Note: the PDK is modified. The flow below ran on IHP SG13G2 with a modified .lib file, in which the cells' delays, pin capacitances and power were randomly rescaled. The results are therefore not those of the original IHP SG13G2. The other PDK files (.lef, .gds, wire RC) are unchanged.

`src/rtl/nand_fb_pkg.sv`:
```
// Shared types and the NAND-feedback / NOT result function for nand_fb_pipe.
package nand_fb_pkg;

    localparam int unsigned LaneW = 4;

    typedef logic [LaneW-1:0] lane_t;

    typedef struct packed {
        logic  valid;
        lane_t data;
    } stage_t;

    // Bitwise rule, so it is applied bit by bit to lanes of any width.
    function automatic logic nand_fb(input logic acc, input logic din, input logic inv);
        return inv ? ~din : ~(acc & din);
    endfunction

endpackage

```
`src/rtl/nand_fb_stage.sv`:
```
// One pipeline register {valid, data}; holds its contents while en_i is low.
module nand_fb_stage
    import nand_fb_pkg::*;
#(
    parameter int unsigned DW = 16
) (
    input  logic          clk_i,
    input  logic          rst_i,
    input  logic          en_i,
    input  logic          valid_i,
    input  logic [DW-1:0] data_i,
    output logic          valid_o,
    output logic [DW-1:0] data_o
);

    logic          valid_q;
    logic [DW-1:0] data_q;

    always_ff @(posedge clk_i or posedge rst_i) begin
        if (rst_i) begin
            valid_q <= 1'b0;
            data_q  <= '0;
        end else if (en_i) begin
            valid_q <= valid_i;
            data_q  <= data_i;
        end
    end

    assign valid_o = valid_q;
    assign data_o  = data_q;

endmodule

```
`src/rtl/nand_fb_pipe.sv`:
```
// Multi-channel registered NAND-feedback accumulator feeding a DEPTH-stage
// valid/ready pipeline with a single global advance.
module nand_fb_pipe
    import nand_fb_pkg::*;
#(
    parameter int unsigned CHANNELS = 4,
    parameter int unsigned WIDTH    = 4,
    parameter int unsigned DEPTH    = 3,
    parameter int unsigned CNT_W    = 8
) (
    input  logic                               clk_i,
    input  logic                               rst_i,
    input  logic                               in_valid_i,
    output logic                               in_ready_o,
    input  logic [CHANNELS-1:0][WIDTH-1:0]     in_data_i,
    input  logic [CHANNELS-1:0]                in_inv_i,
    output logic                               out_valid_o,
    input  logic                               out_ready_i,
    output logic [CHANNELS-1:0][WIDTH-1:0]     out_data_o,
    output logic [CHANNELS-1:0][WIDTH-1:0]     acc_o,
    output logic [CNT_W-1:0]                   beat_cnt_o
);

    localparam int unsigned DW = CHANNELS * WIDTH;

    logic                              adv;
    logic                              accept;
    logic [CHANNELS-1:0][WIDTH-1:0]    result;
    logic [CHANNELS-1:0][WIDTH-1:0]    acc_q, acc_d;
    logic [CNT_W-1:0]                  beat_cnt_q, beat_cnt_d;

    logic [DEPTH:0]                    stg_valid;
    logic [DEPTH:0][DW-1:0]            stg_data;

    // The whole pipeline moves as one; a stall freezes every stage.
    assign adv        = ~out_valid_o | out_ready_i;
    assign in_ready_o = adv;
    assign accept     = in_valid_i & adv;

    always_comb begin
        result = '0;
        for (int c = 0; c < CHANNELS; c++) begin
            for (int b = 0; b < WIDTH; b++) begin
                result[c][b] = nand_fb(acc_q[c][b], in_data_i[c][b], in_inv_i[c]);
            end
        end
    end

    always_comb begin
        acc_d      = acc_q;
        beat_cnt_d = beat_cnt_q;
        if (accept) begin
            acc_d      = result;
            beat_cnt_d = beat_cnt_q + CNT_W'(1);
        end
    end

    always_ff @(posedge clk_i or posedge rst_i) begin
        if (rst_i) begin
            acc_q      <= '0;
            beat_cnt_q <= '0;
        end else begin
            acc_q      <= acc_d;
            beat_cnt_q <= beat_cnt_d;
        end
    end

    assign stg_valid[0] = accept;
    assign stg_data[0]  = result;

    for (genvar k = 0; k < DEPTH; k++) begin : g_stage
        nand_fb_stage #(
            .DW (DW)
        ) u_stage (
            .clk_i   (clk_i),
            .rst_i   (rst_i),
            .en_i    (adv),
            .valid_i (stg_valid[k]),
            .data_i  (stg_data[k]),
            .valid_o (stg_valid[k+1]),
            .data_o  (stg_data[k+1])
        );
    end

    assign out_valid_o = stg_valid[DEPTH];
    assign out_data_o  = stg_data[DEPTH];
    assign acc_o       = acc_q;
    assign beat_cnt_o  = beat_cnt_q;

endmodule

```
`config.mk`:
```
export PLATFORM = ihp-sg13g2
export DESIGN_NAME = nand_fb_pipe
export DESIGN_NICKNAME = d
export VERILOG_FILES = /design/src/rtl/nand_fb_pkg.sv /design/src/rtl/nand_fb_stage.sv /design/src/rtl/nand_fb_pipe.sv
export SDC_FILE = /design/constraint.sdc
export NUM_CORES = 1
export LEC_CHECK = 0
export ABC_AREA = 1
export BUFFER_PORTS_ARGS = -buffer_cell sg13g2_buf_2
export CORE_MARGIN = 20
export CORE_UTILIZATION = 49
export CTS_BUF_LIST = sg13g2_buf_16
export DETAILED_ROUTE_END_ITERATION = 8
export LIB_FILES = /design/modified/sg13g2_stdcell_typ_1p20V_25C.lib
export PLACE_DENSITY = 0.87
export SKIP_LAST_GASP = 1
export SLEW_MARGIN = 0
export SYNTH_ARGS = -nofsm -noshare
export SYNTH_HDL_FRONTEND = slang
export SYNTH_SLANG_ARGS = --single-unit
```
`constraint.sdc`:
```
create_clock -name clk_i -period 1.05 [get_ports clk_i]
set_input_delay 0.21 -clock clk_i [delete_from_list [all_inputs] [get_ports clk_i]]
set_output_delay 0.21 -clock clk_i [all_outputs]
set_load 0.05 [all_outputs]
```
`ihp-sg13g2_excerpts/config.mk`:
```
# Excerpt of ihp-sg13g2/config.mk
# The design's config.mk overrides what is set with ?=.
export DONT_USE_CELLS += \
sg13g2_lgcp_1 \
sg13g2_sighold \
sg13g2_slgcp_1 \
sg13g2_dfrbp_2
export MIN_ROUTING_LAYER    ?= Metal2
export MAX_ROUTING_LAYER    ?= Metal5
```
`ihp-sg13g2_excerpts/tech.lef`:
```
# Excerpt of ihp-sg13g2/lef/sg13g2_tech.lef
LAYER Metal1
  TYPE ROUTING ;
  DIRECTION HORIZONTAL ;
  PITCH 0.42 ;
  WIDTH 0.16 ;
END Metal1
LAYER Metal2
  TYPE ROUTING ;
  DIRECTION VERTICAL ;
  PITCH 0.48 ;
  WIDTH 0.20 ;
END Metal2
LAYER Metal3
  TYPE ROUTING ;
  DIRECTION HORIZONTAL ;
  PITCH 0.42 ;
  WIDTH 0.20 ;
END Metal3
LAYER Metal4
  TYPE ROUTING ;
  DIRECTION VERTICAL ;
  PITCH 0.48 ;
  WIDTH 0.20 ;
END Metal4
LAYER Metal5
  TYPE ROUTING ;
  DIRECTION HORIZONTAL ;
  PITCH 0.42 ;
  WIDTH 0.20 ;
END Metal5
# Excerpt of ihp-sg13g2/lef/sg13g2_stdcell.lef
SITE CoreSite
  CLASS CORE ;
  SIZE 0.48 BY 3.78 ;
END CoreSite
```
`ihp-sg13g2_excerpts/setRC.tcl`:
```
# Excerpt of ihp-sg13g2/setRC.tcl
# Resistance in kohm and capacitance in pF, per um of wire. Final timing uses extracted values instead.
set_layer_rc -layer Metal2 -resistance 2.53519E-03 -capacitance 1.69121E-04
set_layer_rc -layer Metal3 -resistance 1.54329E-03 -capacitance 1.82832E-04
set_layer_rc -layer Metal4 -resistance 6.31424E-04 -capacitance 1.66454E-04
set_layer_rc -layer Metal5 -resistance 6.84051E-04 -capacitance 8.57431E-05
set_wire_rc -signal -resistance 2.07259E-03 -capacitance 1.73072E-04
set_wire_rc -clock -resistance 2.48603E-03 -capacitance 1.44812E-04
```
`ihp-sg13g2_excerpts/modified/cells.lib`:
```
/* modified .lib (not the original values) */
/* Excerpt of the modified library that the flow read. Cells: for some kinds of gate, the type with
   the most total area after synthesis (run 1). Some cells of the worst setup path after layout (run
   1) are included. Delay tables are given for some arcs of that path, cut to the rows and columns
   near its slews and loads. The other tables are samples, cut to their first index points. Other
   cells, attributes and tables are omitted. */
/* /design/modified/sg13g2_stdcell_typ_1p20V_25C.lib (modified) */
library (sg13g2_stdcell_typ_1p20V_25C) {
  delay_model : table_lookup;
  capacitive_load_unit (1,pf);
  leakage_power_unit : "1pW";
  time_unit : "1ns";
  voltage_unit : "1V";
  nom_voltage : 1.2;
  power_lut_template (POWER_7x7ds1) {
    variable_1 : input_transition_time;
    variable_2 : total_output_net_capacitance;
  }
  lu_table_template (TIMING_DELAY_7x7ds1) {
    variable_1 : input_net_transition;
    variable_2 : total_output_net_capacitance;
  }
  power_lut_template (passive_POWER_7x1ds1) {
    variable_1 : input_transition_time;
  }
  cell (sg13g2_buf_2) {
    area : 9.072;
    pin (X) {
      direction : "output";
      function : "A";
      timing () {
        related_pin : "A";
        timing_sense : positive_unate;
        timing_type : combinational;
        cell_rise (TIMING_DELAY_7x7ds1) {
          index_1 ("0.0186, 0.0966");
          index_2 ("0.0468, 0.078");
          values ( \
            "0.12494, 0.168267", \
            "0.163076, 0.206356" \
          );
        }
      }
    }
    pin (A) {
      direction : "input";
      capacitance : 0.00324788;
    }
  }
  cell (sg13g2_buf_4) {
    area : 14.5152;
    cell_leakage_power : 306.992;
    pin (X) {
      direction : "output";
      function : "A";
    }
    pin (A) {
      direction : "input";
      capacitance : 0.00459067;
    }
  }
  cell (sg13g2_dfrbpq_1) {
    area : 48.9888;
    cell_leakage_power : 658.566;
    pin (Q) {
      direction : "output";
      function : "IQ";
      timing () {
        related_pin : "CLK";
        timing_sense : non_unate;
        timing_type : rising_edge;
        cell_rise (TIMING_DELAY_7x7ds1) {
          index_1 ("0.0186, 0.0966");
          index_2 ("0.001, 0.0234, 0.039");
          values ( \
            "0.101603, 0.144011, 0.172167", \
            "0.126024, 0.168806, 0.197037" \
          );
        }
      }
    }
    pin (CLK) {
      direction : "input";
      capacitance : 0.00315744;
      internal_power () {
        rise_power (passive_POWER_7x1ds1) {
          index_1 ("0.0186, 0.0966");
          values ( \
            "0.0109363, 0.0105539" \
          );
        }
      }
    }
    pin (D) {
      direction : "input";
      capacitance : 0.00161837;
    }
    pin (RESET_B) {
      direction : "input";
      capacitance : 0.00579879;
    }
    ff (IQ,IQN) {
      clear : "RESET_B'";
      clocked_on : "CLK";
      next_state : "D";
    }
  }
  cell (sg13g2_inv_1) {
    area : 5.4432;
    cell_leakage_power : 60.4831;
    pin (Y) {
      direction : "output";
      function : "!(A)";
      timing () {
        related_pin : "A";
        timing_sense : negative_unate;
        timing_type : combinational;
        cell_rise (TIMING_DELAY_7x7ds1) {
          index_1 ("0.0186, 0.0966");
          index_2 ("0.001, 0.0234");
          values ( \
            "0.0115162, 0.0475423", \
            "0.0223067, 0.0713322" \
          );
        }
      }
    }
    pin (A) {
      direction : "input";
      capacitance : 0.00309685;
    }
  }
  cell (sg13g2_mux2_1) {
    area : 18.144;
    cell_leakage_power : 177.364;
    pin (X) {
      direction : "output";
      function : "(!S*A0)+(S*A1)";
      timing () {
        related_pin : "A0";
        timing_sense : positive_unate;
        timing_type : combinational;
        cell_rise (TIMING_DELAY_7x7ds1) {
          index_1 ("0.0186, 0.0966, 0.174");
          index_2 ("0.001, 0.0234");
          values ( \
            "0.0489904, 0.092782", \
            "0.0710123, 0.11501", \
            "0.0859981, 0.13055" \
          );
        }
      }
      internal_power () {
        related_pin : "S";
        rise_power (POWER_7x7ds1) {
          index_1 ("0.0186, 0.0966");
          index_2 ("0.001, 0.0234, 0.039");
          values ( \
            "0.0162474, 0.0169287, 0.0169779", \
            "0.0160839, 0.0167306, 0.0168352" \
          );
        }
      }
    }
    pin (A0) {
      direction : "input";
      capacitance : 0.00372594;
    }
    pin (A1) {
      direction : "input";
      capacitance : 0.00386538;
    }
    pin (S) {
      direction : "input";
      capacitance : 0.00676742;
    }
  }
  cell (sg13g2_nand2_1) {
    area : 7.2576;
    cell_leakage_power : 65.8089;
    pin (Y) {
      direction : "output";
      function : "!(A*B)";
      timing () {
        related_pin : "A";
        timing_sense : negative_unate;
        timing_type : combinational;
        cell_rise (TIMING_DELAY_7x7ds1) {
          index_1 ("0.0186, 0.0966, 0.174");
          index_2 ("0.001, 0.0234, 0.039");
          values ( \
            "0.0149939, 0.0573278, 0.0858634", \
            "0.0288457, 0.0854786, 0.115032", \
            "0.0357583, 0.107783, 0.140866" \
          );
        }
      }
    }
    pin (A) {
      direction : "input";
      capacitance : 0.00291479;
    }
    pin (B) {
      direction : "input";
      capacitance : 0.0030079;
    }
  }
  cell (sg13g2_o21ai_1) {
    area : 9.072;
    cell_leakage_power : 113.976;
    pin (Y) {
      direction : "output";
      function : "!((A1+A2)*B1)";
      timing () {
        related_pin : "A1";
        timing_sense : negative_unate;
        timing_type : combinational;
        cell_rise (TIMING_DELAY_7x7ds1) {
          index_1 ("0.0186, 0.0966");
          index_2 ("0.001, 0.0234");
          values ( \
            "0.0568153, 0.190083", \
            "0.0810461, 0.217627" \
          );
        }
      }
      internal_power () {
        related_pin : "B1";
        rise_power (POWER_7x7ds1) {
          index_1 ("0.0186, 0.0966, 0.174");
          index_2 ("0.001, 0.0234");
          values ( \
            "0.00167436, 0.0021821", \
            "0.00152273, 0.00194875", \
            "0.00166932, 0.00180573" \
          );
        }
      }
    }
    pin (A1) {
      direction : "input";
      capacitance : 0.0043493;
    }
    pin (A2) {
      direction : "input";
      capacitance : 0.00430937;
    }
    pin (B1) {
      direction : "input";
      capacitance : 0.00414042;
    }
  }
  cell (sg13g2_xnor2_1) {
    area : 14.5152;
    cell_leakage_power : 259.04;
    pin (Y) {
      direction : "output";
      function : "!(A^B)";
      timing () {
        related_pin : "A";
        timing_sense : non_unate;
        timing_type : combinational;
        cell_rise (TIMING_DELAY_7x7ds1) {
          index_1 ("0.0186, 0.0966");
          index_2 ("0.001, 0.0234");
          values ( \
            "0.0467806, 0.160317", \
            "0.0704665, 0.187981" \
          );
        }
      }
    }
    pin (A) {
      direction : "input";
      capacitance : 0.00736454;
    }
    pin (B) {
      direction : "input";
      capacitance : 0.00666569;
    }
  }
}
```
Results with the modified .lib:
**Word-level counts from Yosys, hierarchy flattened**

Index checks and enable logic that the tools add are counted.

- Bits in registers: 75
- Output and inout bits: 42

- Add/sub/neg operators: 1
- Bitwise logic cells: 51
- Multiplexer cells: 16

Operators by type and width:

| operator | count |
|---|---|
| $not 1->1 | 33 |
| $and 1x1->1 | 17 |
| $mux 1 | 16 |
| $add 8x1->8 const B | 1 |
| $or 1x1->1 | 1 |

**Logic depth before layout (Yosys ltp)**

Gate-level depths: netlist (run 1).

- Depth in word-level cells: 3
- Mapped depth: 10
- Gate-level depth less buffers: 9

**By module**

From an unflattened synthesis (run 1), not the netlist that was laid out.

- Cell total of the unflattened synthesis: 306
- Area total of the unflattened synthesis: 5842.4 um^2

By module, submodules not included:

| module | area an instance (um^2) | cells each | times used |
|---|---|---|---|
| nand_fb_stage | 1270.1 | 72 | 3 |
| nand_fb_pipe | 2032.1 | 90 | 1 |

**Worst setup path before layout (run 1)**

OpenSTA, ideal clock, no wires.

- Path kind: input port to flip-flop
- Start: in out_ready_i
- End: reg beat_cnt_q[2], in the netlist beat_cnt_o[2]
- Buffers on the path: 2
- Arrival: 0.617 ns
- Stages on the path: 8
- Slack: 0.352 ns
- Data required time: 0.969 ns
- Cells stage by stage: inv_1 -> nand2_2 -> buf_8 -> nand2_2 -> inv_4 -> buf_16 -> nand3_1 -> xnor2_1

- Word-level cells in the longest chain between the ends: 2

RTL lines:

| what | RTL line | RTL |
|---|---|---|
| from (decl) | nand_fb_pipe.sv:18 | `input logic out_ready_i,` |
| $or 1x1->1 | nand_fb_pipe.sv:36 | `assign adv = ~out_valid_o \| out_ready_i;` |
| $and 1x1->1 | nand_fb_pipe.sv:38 | `assign accept = in_valid_i & adv;` |
| to (signal assigned) | nand_fb_pipe.sv:64 | `beat_cnt_q <= beat_cnt_d;` |
| to (decl) | nand_fb_pipe.sv:30 | `logic [CNT_W-1:0] beat_cnt_q, beat_cnt_d;` |

Every way passes these cells.
A chain may end at the register's enable or synchronous reset.

**Worst setup path in the final report (run 1)**

- Start: reg beat_cnt_q[0], in the netlist beat_cnt_o[0]
- End: out beat_cnt_o[0]

RTL lines:

| what | RTL line | RTL |
|---|---|---|
| to (decl) | nand_fb_pipe.sv:21 | `output logic [CNT_W-1:0] beat_cnt_o` |

No word-level cell between the ends.

**Cells and area after synthesis (run 1), for the excerpt's cell types**

Cells by type:

| cell type | count | area (um^2) |
|---|---|---|
| dfrbpq_1 | 75 | 3674.2 |
| mux2_1 | 65 | 1179.4 |
| o21ai_1 | 18 | 163.3 |
| nand2_1 | 13 | 94.3 |
| buf_4 | 5 | 72.6 |
| xnor2_1 | 5 | 72.6 |
| inv_1 | 13 | 70.8 |
| other types (7) | 13 | 196.0 |
| all cells | 207 | 5523.0 |

**Slew, load and delay along the final worst setup path (run 1)**

With extracted wires. A load is pins plus wire; the timer also models wire resistance, so a delay can differ from the table's value at that load.

- Path kind: flip-flop to output port
- Launch clock arrival: 0.2203 ns

Arc by arc:

| cell type | arc | transitions | wire delay to the input (ns) | slew at the input (ns) | load (pF) | arc delay (ns) | output arrival (ns) |
|---|---|---|---|---|---|---|---|
| dfrbpq_1 | CLK -> Q | rise -> rise | 0.0000 | 0.0238 | 0.0323 | 0.1614 | 0.3817 |
| buf_2 | A -> X | rise -> rise | 0.0007 | 0.0887 | 0.0544 | 0.1693 | 0.5517 |

- Arrival: 0.5524 ns
- Data required time: 0.8400 ns
- Slack: 0.2876 ns

Results with the modified .lib:
==> run metrics, run 1 <==
outcome finished with violations; failing checks max-fanout violations; Leak Pwr 258 nW; Die Y between 100 and 150 µm; Clk pin slew, worst setup/hold paths 0.02 ns; Yosys warning count 1; post_cts resized 0; crit share post-route between 70% and 80%; Crit Path Class register to primary output; CTS tree built; setup repair after global routing missed its margin no; DRT iter0 DRCs approximately 80; arrival time at the worst endpoint 0.55 ns; antenna violations before repair 0; Worst Max-Slew Pin Slew approximately 0.22 ns; WHS Path Cells 3; Setup TNS 0 ns; DR vias between 1500 and 2000; clock sink count between 70 and 80; Die Footprint 0.0214 mm²; GP Congestion around 0.54; Rows 27; nets between 300 and 400; vias in the first global route 2004; top cell type's share of synthesized area 66.5%; max cap viols 0; post-route ant nets 0; DR vias/cell roughly 5.6; Final Hold Viols 0; Max IR drop VDD between 20 and 25 mV; HP Start in_valid_i; Mapped Area 0.00552 mm²; Mapped Cells a little over 200; Synth-to-Final Area Change 26.5%; largest net degree at the start of global routing 17; Num CTS Buffers 17; R2R Path Start g_stage[2].u_stage.valid_o$_DFFE_PP0P_; pwr dens approximately 1900 mW/mm²; top-count cell post-synth dfrbpq_1; Initial Utilization between 50% and 60%; clock root buffer buf_16; fmax 1.31 GHz; design area between 0.006 and 0.007 mm²; CP endpoint kind primary output; Chip Width around 150 µm; share of cells above drive strength 1 roughly 32%; Post-DP HPWL between 6000 and 7000 µm; Worst Path Required about 0.84 ns; crit path max fanout 6; Core Area between 0.01 and 0.015 mm²; WP depth 1; max-fanout violation count 1; hold endpoint g_stage[0].u_stage.valid_o$_DFFE_PP0P_; Detailed Route WL ~8700 µm; RR Endpoint g_stage[0].u_stage.data_o[0]$_DFFE_PP0P_; drt drc 0; clock period minus worst slack between 0.7 and 0.8 ns; final-report max-slew violation count 0; worst-case clock buffer depth 2; total track usage 5.83%; syn_area_per_cell 26.7 µm²; Commonest cells post-synth dfrbpq_1 (75), mux2_1 (65), o21ai_1 (18); DR pass1 iterations 4; CP startpoint beat_cnt_o[0]$_DFFE_PP0P_; Metal4 Wirelength 38 µm; Antenna Cells 0; # setup viols final 0; Synth area leaders dfrbpq_1 (67%), mux2_1 (21%), o21ai_1 (3.0%); Max Used Layer Metal4; sequential fraction of the synthesis area 66.5%; post-cts hold buffer count 0; Worst Path Buf+Inv 1; R2R Setup Slk 0.37 ns; Metal3 WL post-DR about 4000 µm; wl on Metal2 4570 µm; layout filler cell count just under 500; first-pass GRT wire length roughly 13000 µm; largest incremental delay on the critical path roughly 0.17 ns; Port Buf Inserts 65; setup bufs post-CTS 0; Slowest-stage cell, CP buf_2; ys flop type dfrbpq_1; Hold Crit Class primary input to register; R2R depth 4; WL/cell 27.9 µm; Worst Skew 0.0118 ns; global route overflow 0; Synth Net Count around 230; IO Count between 60 and 70; worst skew pair latency 0.23 ns; biggest area consumer among synthesized cells dfrbpq_1; Netlist cell types 14; tap cell count 0; max-slew headroom at the worst pin just over 90%; flops & latches, synth 75; CP Cell Sequence buf_2; Placement Cell Area between 0.006 and 0.007 mm²; type of origin of the critical path register; Worst path top cell family by delay buffers and inverters; number of H-tree levels 4
## how the worst max path moves through the flow
| stage | end |
|---|---|
| 2_1_floorplan | acc_o[0]$_DFFE_PP0P_ |
| 3_3_place_gp | g_stage[0].u_stage.data_o[12]$_DFFE_PP0P_ |
| 3_5_place_dp | g_stage[0].u_stage.data_o[15]$_DFFE_PP0P_ |
| 4_1_cts | in_ready_o |
| 5_1_grt | beat_cnt_o[0] |
| 6_report | beat_cnt_o[0] |
## placed cells by master, fill, tap and decap left out
cell type and instances:
xnor2_1 5, dfrbpq_1 75, mux2_1 65, o21ai_1 18
inv_2 1, buf_2 78, buf_8 2, nand2_1 13
inv_1 17, buf_1 10, buf_16 17, xor2_1 1
nand2_2 2, inv_4 1, nand3_1 5, nand4_1 1
## cells by family after synthesis
kind of cell	count (synthesis)	share of synthesized area, %
AND/OR/NAND/NOR	21	3.12
AO/OA/AOI/OAI	18	2.96
XOR/XNOR	6	1.58
flip-flops	75	66.5
buffers and inverters	22	4.47
multiplexers	65	21.4
## state kept, by name, indices dropped and copies added (netlist names)
| register | cells |
|---|---|
| beat_cnt_o | 8 |
| g_stage.u_stage.valid_o | 3 |
| g_stage.u_stage.data_o | 48 |
| acc_o | 16 |
## power breakdown
| part | switching, mW | internal (mW) | total (mW) |
|---|---|---|---|
| sequential | 0.485 | 5.14 | 5.63 |
| combinational | 1.63 | 1.73 | 3.36 |
| clock | 1.05 | 3.47 | 4.52 |
## metal layers
metal | up-vias | track usage [%]
Metal5 | - | 0
Metal4 | 0 | 0
Metal3 | 6 | 9.67
Metal2 | 759 | 14.2
Metal1 | 976 | -
## final cells by class
class / count / area (µm²) / share of cell area (%)
Inverter: 14 / 83.5 / 1.19
Clock buffer: 17 / 771 / 11.0
Timing Repair Buffer: 90 / 827 / 11.8
Multi-Input combinational cell: 110 / 1600 / 22.9
Sequential cell: 75 / 3670 / 52.6
Clock inverter: 5 / 27.2 / 0.390
## through the flow
stage	cells	total power, mW	util [%]	worst slack [ns]	hold WS (ns)
finish	311	13.5	64.8	0.288	0.155
global route	311	13.9	64.8	0.257	0.135
CTS	311	13.6	64.8	0.269	0.149
detailed placement	289	9.06	57.4	0.197	0.179
global placement	289	8.97	57.4	0.213	0.176
floorplan	207	8.12	-	0.323	0.168
## worst register-to-register path, stage delays in order (launching register included)
cell	delay (ns)
dfrbpq_1	0.12
nand2_2	0.04
buf_2	0.14
buf_2	0.19
mux2_1	0.12
Power figures use the tool's default switching activity.
==> run 2: changes to the inputs <==
--- a/config.mk
+++ b/config.mk
@@ -5,14 +5,14 @@
 export SDC_FILE = /design/constraint.sdc
 export NUM_CORES = 1
 export LEC_CHECK = 0
-export ABC_AREA = 1
+export ABC_AREA = 0
 export BUFFER_PORTS_ARGS = -buffer_cell sg13g2_buf_2
 export CORE_MARGIN = 20
-export CORE_UTILIZATION = 49
+export CORE_UTILIZATION = 54
 export CTS_BUF_LIST = sg13g2_buf_16
 export DETAILED_ROUTE_END_ITERATION = 8
 export LIB_FILES = /design/modified/sg13g2_stdcell_typ_1p20V_25C.lib
-export PLACE_DENSITY = 0.87
+export PLACE_DENSITY = 0.9
 export SKIP_LAST_GASP = 1
 export SLEW_MARGIN = 0
 export SYNTH_ARGS = -nofsm -noshare
==> constraint.sdc (replaced) <==
create_clock -name clk_i -period 0.8 [get_ports clk_i]
set_input_delay 0.16 -clock clk_i [delete_from_list [all_inputs] [get_ports clk_i]]
set_output_delay 0.16 -clock clk_i [all_outputs]
set_load 0.05 [all_outputs]
Results with the modified .lib:
==> run metrics, run 2 <==
clock share of power 32.7% (-0.8 points); flops & latches, synth 75 (unchanged); Final Hold Viols 0 (unchanged); Mapped Area 0.00547 mm² (-0.92%); max-fanout violation count 1 (unchanged); failing checks max-fanout violations; GP Congestion 0.504 (-6.4%); Num CTS Buffers 17 (unchanged); most frequent cells in the layout dfrbpq_1 (75), buf_2 (72), mux2_1 (64); Initial Utilization 57.7% (+6.5 points); Worst path top cell family by delay simple AND/OR/NAND/NOR gates; vias in the first global route 2007 (+0.15%); Die Y 141 µm (-3.8%); top-count cell post-synth dfrbpq_1; Crit Path Class register to primary output; post-route ant nets 0 (unchanged); CTS tree built; DR vias 1791 (+2.9%); drt drc 0 (unchanged); arrival time at the worst endpoint 0.63 ns (+0.08 ns); layout filler cell count 351 (-27%); Synth area leaders dfrbpq_1 (67%), mux2_1 (21%), o21ai_1 (3.0%); # setup viols final 0 (unchanged); Worst Max-Slew Pin Slew 0.273 ns (+0.0521 ns); sw frac 23.8% (+0.36 points); number of H-tree levels 4 (unchanged); first-pass GRT wire length 13700 µm (+1.7%); FF+latch area 0.00367 mm² (unchanged); final-report max-slew violation count 0 (unchanged); clock root buffer buf_16; max-slew headroom at the worst pin 89.1% (-2.1 points); DRT iter0 DRCs 80 (+1.3%); Chip Width 141 µm (-3.8%); crit path max fanout 5 (-1); number of flip-flops under the largest register name 48 (unchanged); largest incremental delay on the critical path 0.14 ns (-0.03 ns); Final Total Pwr 18.2 mW (+35%); biggest area consumer among synthesized cells dfrbpq_1; fmax 1.27 GHz; Rows 25 (-7.4%); IO Count 66 (unchanged); Post-Route Utilization 75.2% (+10 points); worst-case clock buffer depth 2 (unchanged); pwr dens 2550 mW/mm² (+32%); ys flop type dfrbpq_1; setup repair after global routing missed its margin yes; type of origin of the critical path register; syn_area_per_cell 28.5 µm² (+6.8%); max cap viols 0 (unchanged); Antenna Cells 0 (unchanged); Switch Pwr 4.32 mW (+37%); Max IR drop VDD 16.8 mV (-21%); Worst Path Buf+Inv 2 (+1); global route overflow 0 (unchanged); sequential fraction of the synthesis area 67.1% (+0.62 points); worst skew pair latency 0.23 ns (about the same); share of cells above drive strength 1 35.6% (+3.2 points); Commonest cells post-synth dfrbpq_1 (75), mux2_1 (64), o21ai_1 (18); clock sink count 75 (unchanged); commonest non-fill, non-tap cell in the layout dfrbpq_1; Port Buf Inserts 65 (unchanged); nets 324 (-2.4%); Worst Skew 0.00315 ns (-0.00867 ns); Die Footprint 0.0198 mm² (-7.4%); CP Cell Sequence nor2b_2 > inv_2 > buf_8; Yosys warning count 1 (unchanged); Mapped Cells 192 (-7.2%); CP endpoint kind primary output; Post-DP HPWL 6850 µm (+0.48%); Sequential Power Share 41.1% (-0.6 points); clock period minus worst slack 0.787 ns; Detailed Route WL 9100 µm (+4.7%); Netlist cell types 20 (+6); DR pass1 iterations 4 (unchanged); crit share post-route between 90 and 100%; Synth Net Count 216 (-6.5%); Hold Crit Class primary input to register; area of the multi-input gates 0.00161 mm² (+0.57%); outcome finished with violations; DR vias/cell 5.91 (+5.6%); Synth-to-Final Area Change 30.3%; cell-internal power 13.8 mW (+34%); largest net degree at the start of global routing 17 (unchanged); Slowest-stage cell, CP nor2b_2; Leak Pwr 198 nW (-24%); WL/cell 30.0 µm (+7.5%); total track usage 6.44% (+0.61 points); Clk pin slew, worst setup/hold paths 0.02 ns (about the same); Core Area 0.00948 mm² (-12%); antenna violations before repair 0 (unchanged); top cell type's share of synthesized area 67.1% (+0.62 points); Worst Path Required 0.64 ns (-0.20 ns); tap cell count 0 (unchanged); logic gate share of total power 26.2% (+1.3 points)
==> run 2: changes by cell type after synthesis, sizes merged, moves of 2 or more <==
cell   change
nand4      +2
nor4       +2
inv       -10
nand2     -11
nand3      -3
==> run 2: through the flow <==
step	cell area [µm²]	setup slack, ns	hold slack, ns	setup TNS, ns	cells
floorplan	5470	0.000770	0.168	0	192
global placement	6270	0.0233	0.175	0	276
detailed placement	6270	-0.00444	0.188	-0.0159	276
CTS	7120	0.0150	0.120	0	303
global route	7130	-0.0276	0.126	-0.0276	303
finish	7130	0.0132	0.138	0	303
==> run 2: path summary, 6_finish.rpt <==
kind                                                   startpoint  cells after the start                                         to  slack [ns]
min reg2reg                             beat_cnt_o[7]$_DFFE_PP0P_                      1                  beat_cnt_o[7]$_DFFE_PP0P_        0.19
max reg2reg                g_stage[2].u_stage.valid_o$_DFFE_PP0P_                      5                  beat_cnt_o[5]$_DFFE_PP0P_        0.04
min in group asynchronous                                   rst_i                      3     g_stage[2].u_stage.valid_o$_DFFE_PP0P_        0.21
max                        g_stage[2].u_stage.valid_o$_DFFE_PP0P_                      3                                 in_ready_o        0.01
max in group asynchronous                                   rst_i                      4     g_stage[0].u_stage.valid_o$_DFFE_PP0P_        0.39
min                                                 in_data_i[15]                      3  g_stage[0].u_stage.data_o[15]$_DFFE_PP0P_        0.14
==> run 2: area by class of cell <==
type	instances	share of cell area (%)
Clock inverter	5	0.382
Sequential cell	75	51.5
Clock buffer	17	10.8
Multi-Input combinational cell	105	22.6
Timing Repair Buffer	97	14.3
Inverter	4	0.356
==> run 2: power by group through the flow <==
stage	registers (mW)	clock network (mW)	logic [mW]
2_1_floorplan	8.66	0	2.12
4_1_cts	7.49	5.99	4.82
3_5_place_dp	7.50	0	4.73
3_3_place_gp	7.44	0	4.65
6_report	7.46	5.94	4.77
5_1_grt	7.58	6.11	4.97
==> run 2: cell families (layout without fill, tap and decap cells) <==
family | Yosys count | in the layout | share of synthesized area [%]
and+or+nand+nor | 15 | 15 | 2.92
AOI/OAI and AO/OA | 18 | 18 | 2.98
muxes | 64 | 64 | 21.2
buffers and inverters | 12 | 123 | 3.61
DFF | 75 | 75 | 67.1
xor gates and xnor gates | 8 | 8 | 2.12
==> run 2: routing by layer <==
| metal | GRT usage, % | wire (µm) | share of wire [%] | vias up |
|---|---|---|---|---|
| Metal2 | 17.4 | 5200 | 57 | 814 |
| Metal3 | 9.42 | 3830 | 42 | 10 |
| Metal1 | - | - | - | 967 |
| Metal4 | 0 | 81 | 0.89 | 0 |
| Metal5 | 0 | 0 | 0 | - |
==> run 2: tightest hold or removal path, stage by stage <==
cell and delay, ns:
buf_2 0.06, o21ai_1 0.05, mux2_1 0.06
==> run 2: timing repair <==
item / CTS / global route
resized for setup: 2 / 2
hold buffers: 0 / 0
pin swaps: 0 / 1
setup endpoints to repair: 1 / 35
setup buffers: 5 / 2
==> run 3: changes to the inputs <==
--- a/config.mk
+++ b/config.mk
@@ -10,6 +10,7 @@
 export CORE_MARGIN = 20
 export CORE_UTILIZATION = 54
 export CTS_BUF_LIST = sg13g2_buf_16
+export CTS_CLUSTER_SIZE = 5
 export DETAILED_ROUTE_END_ITERATION = 8
 export LIB_FILES = /design/modified/sg13g2_stdcell_typ_1p20V_25C.lib
 export PLACE_DENSITY = 0.9
@@ -17,4 +18,5 @@
 export SLEW_MARGIN = 0
 export SYNTH_ARGS = -nofsm -noshare
 export SYNTH_HDL_FRONTEND = slang
+export SYNTH_HIERARCHICAL = 1
 export SYNTH_SLANG_ARGS = --single-unit
Results with the modified .lib:
==> run metrics, run 3 <==
syn_area_per_cell 29.4 µm² (+3.3%); number of H-tree levels 4 (unchanged); Initial Utilization 56.9% (-0.86 points); Metal3 Use GR 11.0% (+1.5 points); post-route ant nets 0 (unchanged); grt Metal4 use 0.741% (+0.74 points); GP Congestion 0.515 (+2.2%); top cell type's share of synthesized area 64.0% (-3.1 points); post-synthesis xor/xnor area fraction 2.02% (-0.099 points); Chip Width 143 µm (+1.7%); Metal2 Use GR 19.4% (+2.0 points); Simple-Gate Fraction of Synth Area 2.59% (-0.33 points); sequential fraction of the synthesis area 64.0% (-3.1 points); commonest non-fill, non-tap cell in the layout dfrbpq_1; Rows 26 (+4.0%); Synth-to-Final Area Change 25.7%; share of cells above drive strength 1 40.1% (+4.5 points); Yosys warning count 6 (+5); DR vias 1962 (+9.5%); Core Area 0.0101 mm² (+6.5%); Leak Pwr 229 nW (+16%); Mapped Cells 195 (+1.6%); Clk pin slew, worst setup/hold paths 0.03 ns (about the same); Antenna Cells 0 (unchanged); largest net degree at the start of global routing 17 (unchanged); Mapped Area 0.00574 mm² (+4.9%); CP endpoint kind register; wl on Metal2 5720 µm (+10%); flops & latches, synth 75 (unchanged); ys flop type dfrbpq_1; Port Buf Inserts 65 (unchanged); first-pass GRT wire length 16200 µm (+18%); max-slew headroom at the worst pin 91.4% (+2.3 points); vias in the first global route 2132 (+6.2%); Synth Net Count 219 (+1.4%); DR pass1 iterations 4 (unchanged); worst-case clock buffer depth 2 (unchanged); Worst Max-Slew Pin Slew 0.215 ns (-0.0581 ns); Setup TNS 0 ns (unchanged); WL/cell 34.1 µm (+13%); arrival time at the worst endpoint 0.94 ns (+0.31 ns); Num CTS Buffers 17 (unchanged); Worst Path Buf+Inv 4 (+2); CP Cell Sequence nor2b_2 > inv_4 > buf_2 > buf_8 > buf_4 > mux2_1; tap cell count 0 (unchanged); clock sink count 75 (unchanged); design area 0.00721 mm² (+1.2%); post-synthesis mux area share 21.8% (+0.62 points); Worst Path Required 0.95 ns (+0.31 ns); IO Count 66 (unchanged); Slowest-stage cell, CP nor2b_2; clock period minus worst slack 0.786 ns (-0.000589 ns); pwr dens 2660 mW/mm² (+4.2%); max cap viols 0 (unchanged); final std cells w/o fill 314 (+3.6%); Die Footprint 0.0205 mm² (+3.5%); nets 325 (+0.31%); Worst path top cell family by delay buffers and inverters; fmax 1.27 GHz (about the same); biggest area consumer among synthesized cells dfrbpq_1; Inst Count DP 276 (unchanged); GR peak layer Metal2; Metal4 Wirelength 574 µm (+610%); crit share post-route 98.3% (about the same); Crit Path Class register to register; Synth area leaders dfrbpq_1 (64%), mux2_1 (15%), mux2_2 (7.3%); Hold Crit Class primary input to register; Placement Cell Area 0.00625 mm² (-0.32%); # setup viols final 0 (unchanged); combinational family with the most area after synthesis multiplexers; drt drc 0 (unchanged); Netlist cell types 18 (-10%); Worst Skew 0.00720 ns (+0.00404 ns); setup repair after global routing missed its margin yes; Commonest cells post-synth dfrbpq_1 (75), mux2_1 (46), mux2_2 (21); largest incremental delay on the critical path 0.15 ns (about the same); Final Hold Viols 0 (unchanged); CTS tree built; global route overflow 0 (unchanged); Detailed Route WL 10700 µm (+18%); Post-DP HPWL 6570 µm (-4.1%); most frequent cells in the layout dfrbpq_1 (74), buf_2 (70), mux2_1 (46); final-report max-slew violation count 0 (unchanged); Final Total Pwr 19.2 mW (+5.5%); type of origin of the critical path register; Die Y 143 µm (+1.7%); number of flip-flops under the largest register name 48 (unchanged); crit path max fanout 8 (+3); DRT iter0 DRCs 155 (+94%); clock root buffer buf_16; Max IR drop VDD 17.9 mV (+6.2%); antenna violations before repair 0 (unchanged); top-count cell post-synth dfrbpq_1; DR vias/cell 6.25 (+5.7%); worst skew pair latency 0.23 ns (about the same); Compound-Gate Fraction of Synth Area 2.53% (-0.46 points); Metal3 WL post-DR 4380 µm (+15%); Post-Route Utilization 71.5% (-3.7 points); total track usage 7.49% (+1.0 points); outcome finished with violations; failing checks max-fanout violations; post-cts hold buffer count 0 (unchanged); max-fanout violation count 1 (unchanged)
==> run 3: cell count changes after synthesis, sizes merged <==
cell,change
inv,+3
and2,+2
nand2b,-1
and3,-1
mux2,+3
nand2,-1
o21ai,-2
==> run 3: cell type report <==
cell class                 count  area [µm²]
multi-input combinational    105        1670
inverter                       7        43.5
clock buffer                  17         771
sequential                    75        3680
timing repair buffer          95         971
fill                         350        2880
clock inverter                15        81.6
==> run 3: logic make-up after synthesis <==
logic type,count (synthesis)
AOI/OAI and AO/OA,16
muxes,67
buffers and inverters,15
xor gates and xnor gates,8
DFF,75
and+or+nand+nor,14
==> run 3: where the power goes <==
| part | switching (mW) | total [mW] | internal, mW |
|---|---|---|---|
| logic | 2.45 | 5.40 | 2.95 |
| clock network | 1.49 | 6.09 | 4.61 |
| registers | 0.758 | 7.67 | 6.91 |
==> run 3: repair_timing <==
action,4_1_cts,5_1_grt
setup buffers,4,2
pin swaps,0,1
resized for setup,2,5
setup endpoints to repair,1,9
==> run 3: per-stage QoR <==
| step | hold slack (ns) | setup slack (ns) |
|---|---|---|
| 2_1_floorplan | 0.192 | -0.000447 |
| 3_3_place_gp | 0.185 | 0.0242 |
| 3_5_place_dp | 0.198 | -0.00132 |
| 4_1_cts | 0.118 | -0.00840 |
| 5_1_grt | 0.120 | -0.0182 |
| 6_report | 0.140 | 0.0138 |
==> run 3: tightest hold or removal path, cell delays in order <==
cell     delay [ns]
buf_2          0.06
o21ai_1        0.05
mux2_1         0.06
==> run 3: worst paths after layout <==
path	from	endpoint	slack (ns)	depth (start not counted)
setup / recovery	g_stage[2].u_stage/valid_o$_DFFE_PP0P_	g_stage[2].u_stage/data_o[13]$_DFFE_PP0P_	0.01	6
hold / removal	in_data_i[4]	acc_o[4]$_DFFE_PP0P_	0.14	3
setup reg to reg	g_stage[2].u_stage/valid_o$_DFFE_PP0P_	g_stage[2].u_stage/data_o[13]$_DFFE_PP0P_	0.01	6
hold reg to reg	g_stage[2].u_stage/data_o[14]$_DFFE_PP0P_	g_stage[2].u_stage/data_o[14]$_DFFE_PP0P_	0.20	1
max in group asynchronous	rst_i	g_stage[1].u_stage/data_o[14]$_DFFE_PP0P_	0.39	3
min in group asynchronous	rst_i	acc_o[5]$_DFFE_PP0P_	0.19	2
==> run 3: routing by layer <==
layer   part of all wire [%]  vias to the layer above
Metal1                     -                      972
Metal2                    53                      932
Metal3                    41                       54
Metal4                   5.4                        4
Metal5                  0.22                        -
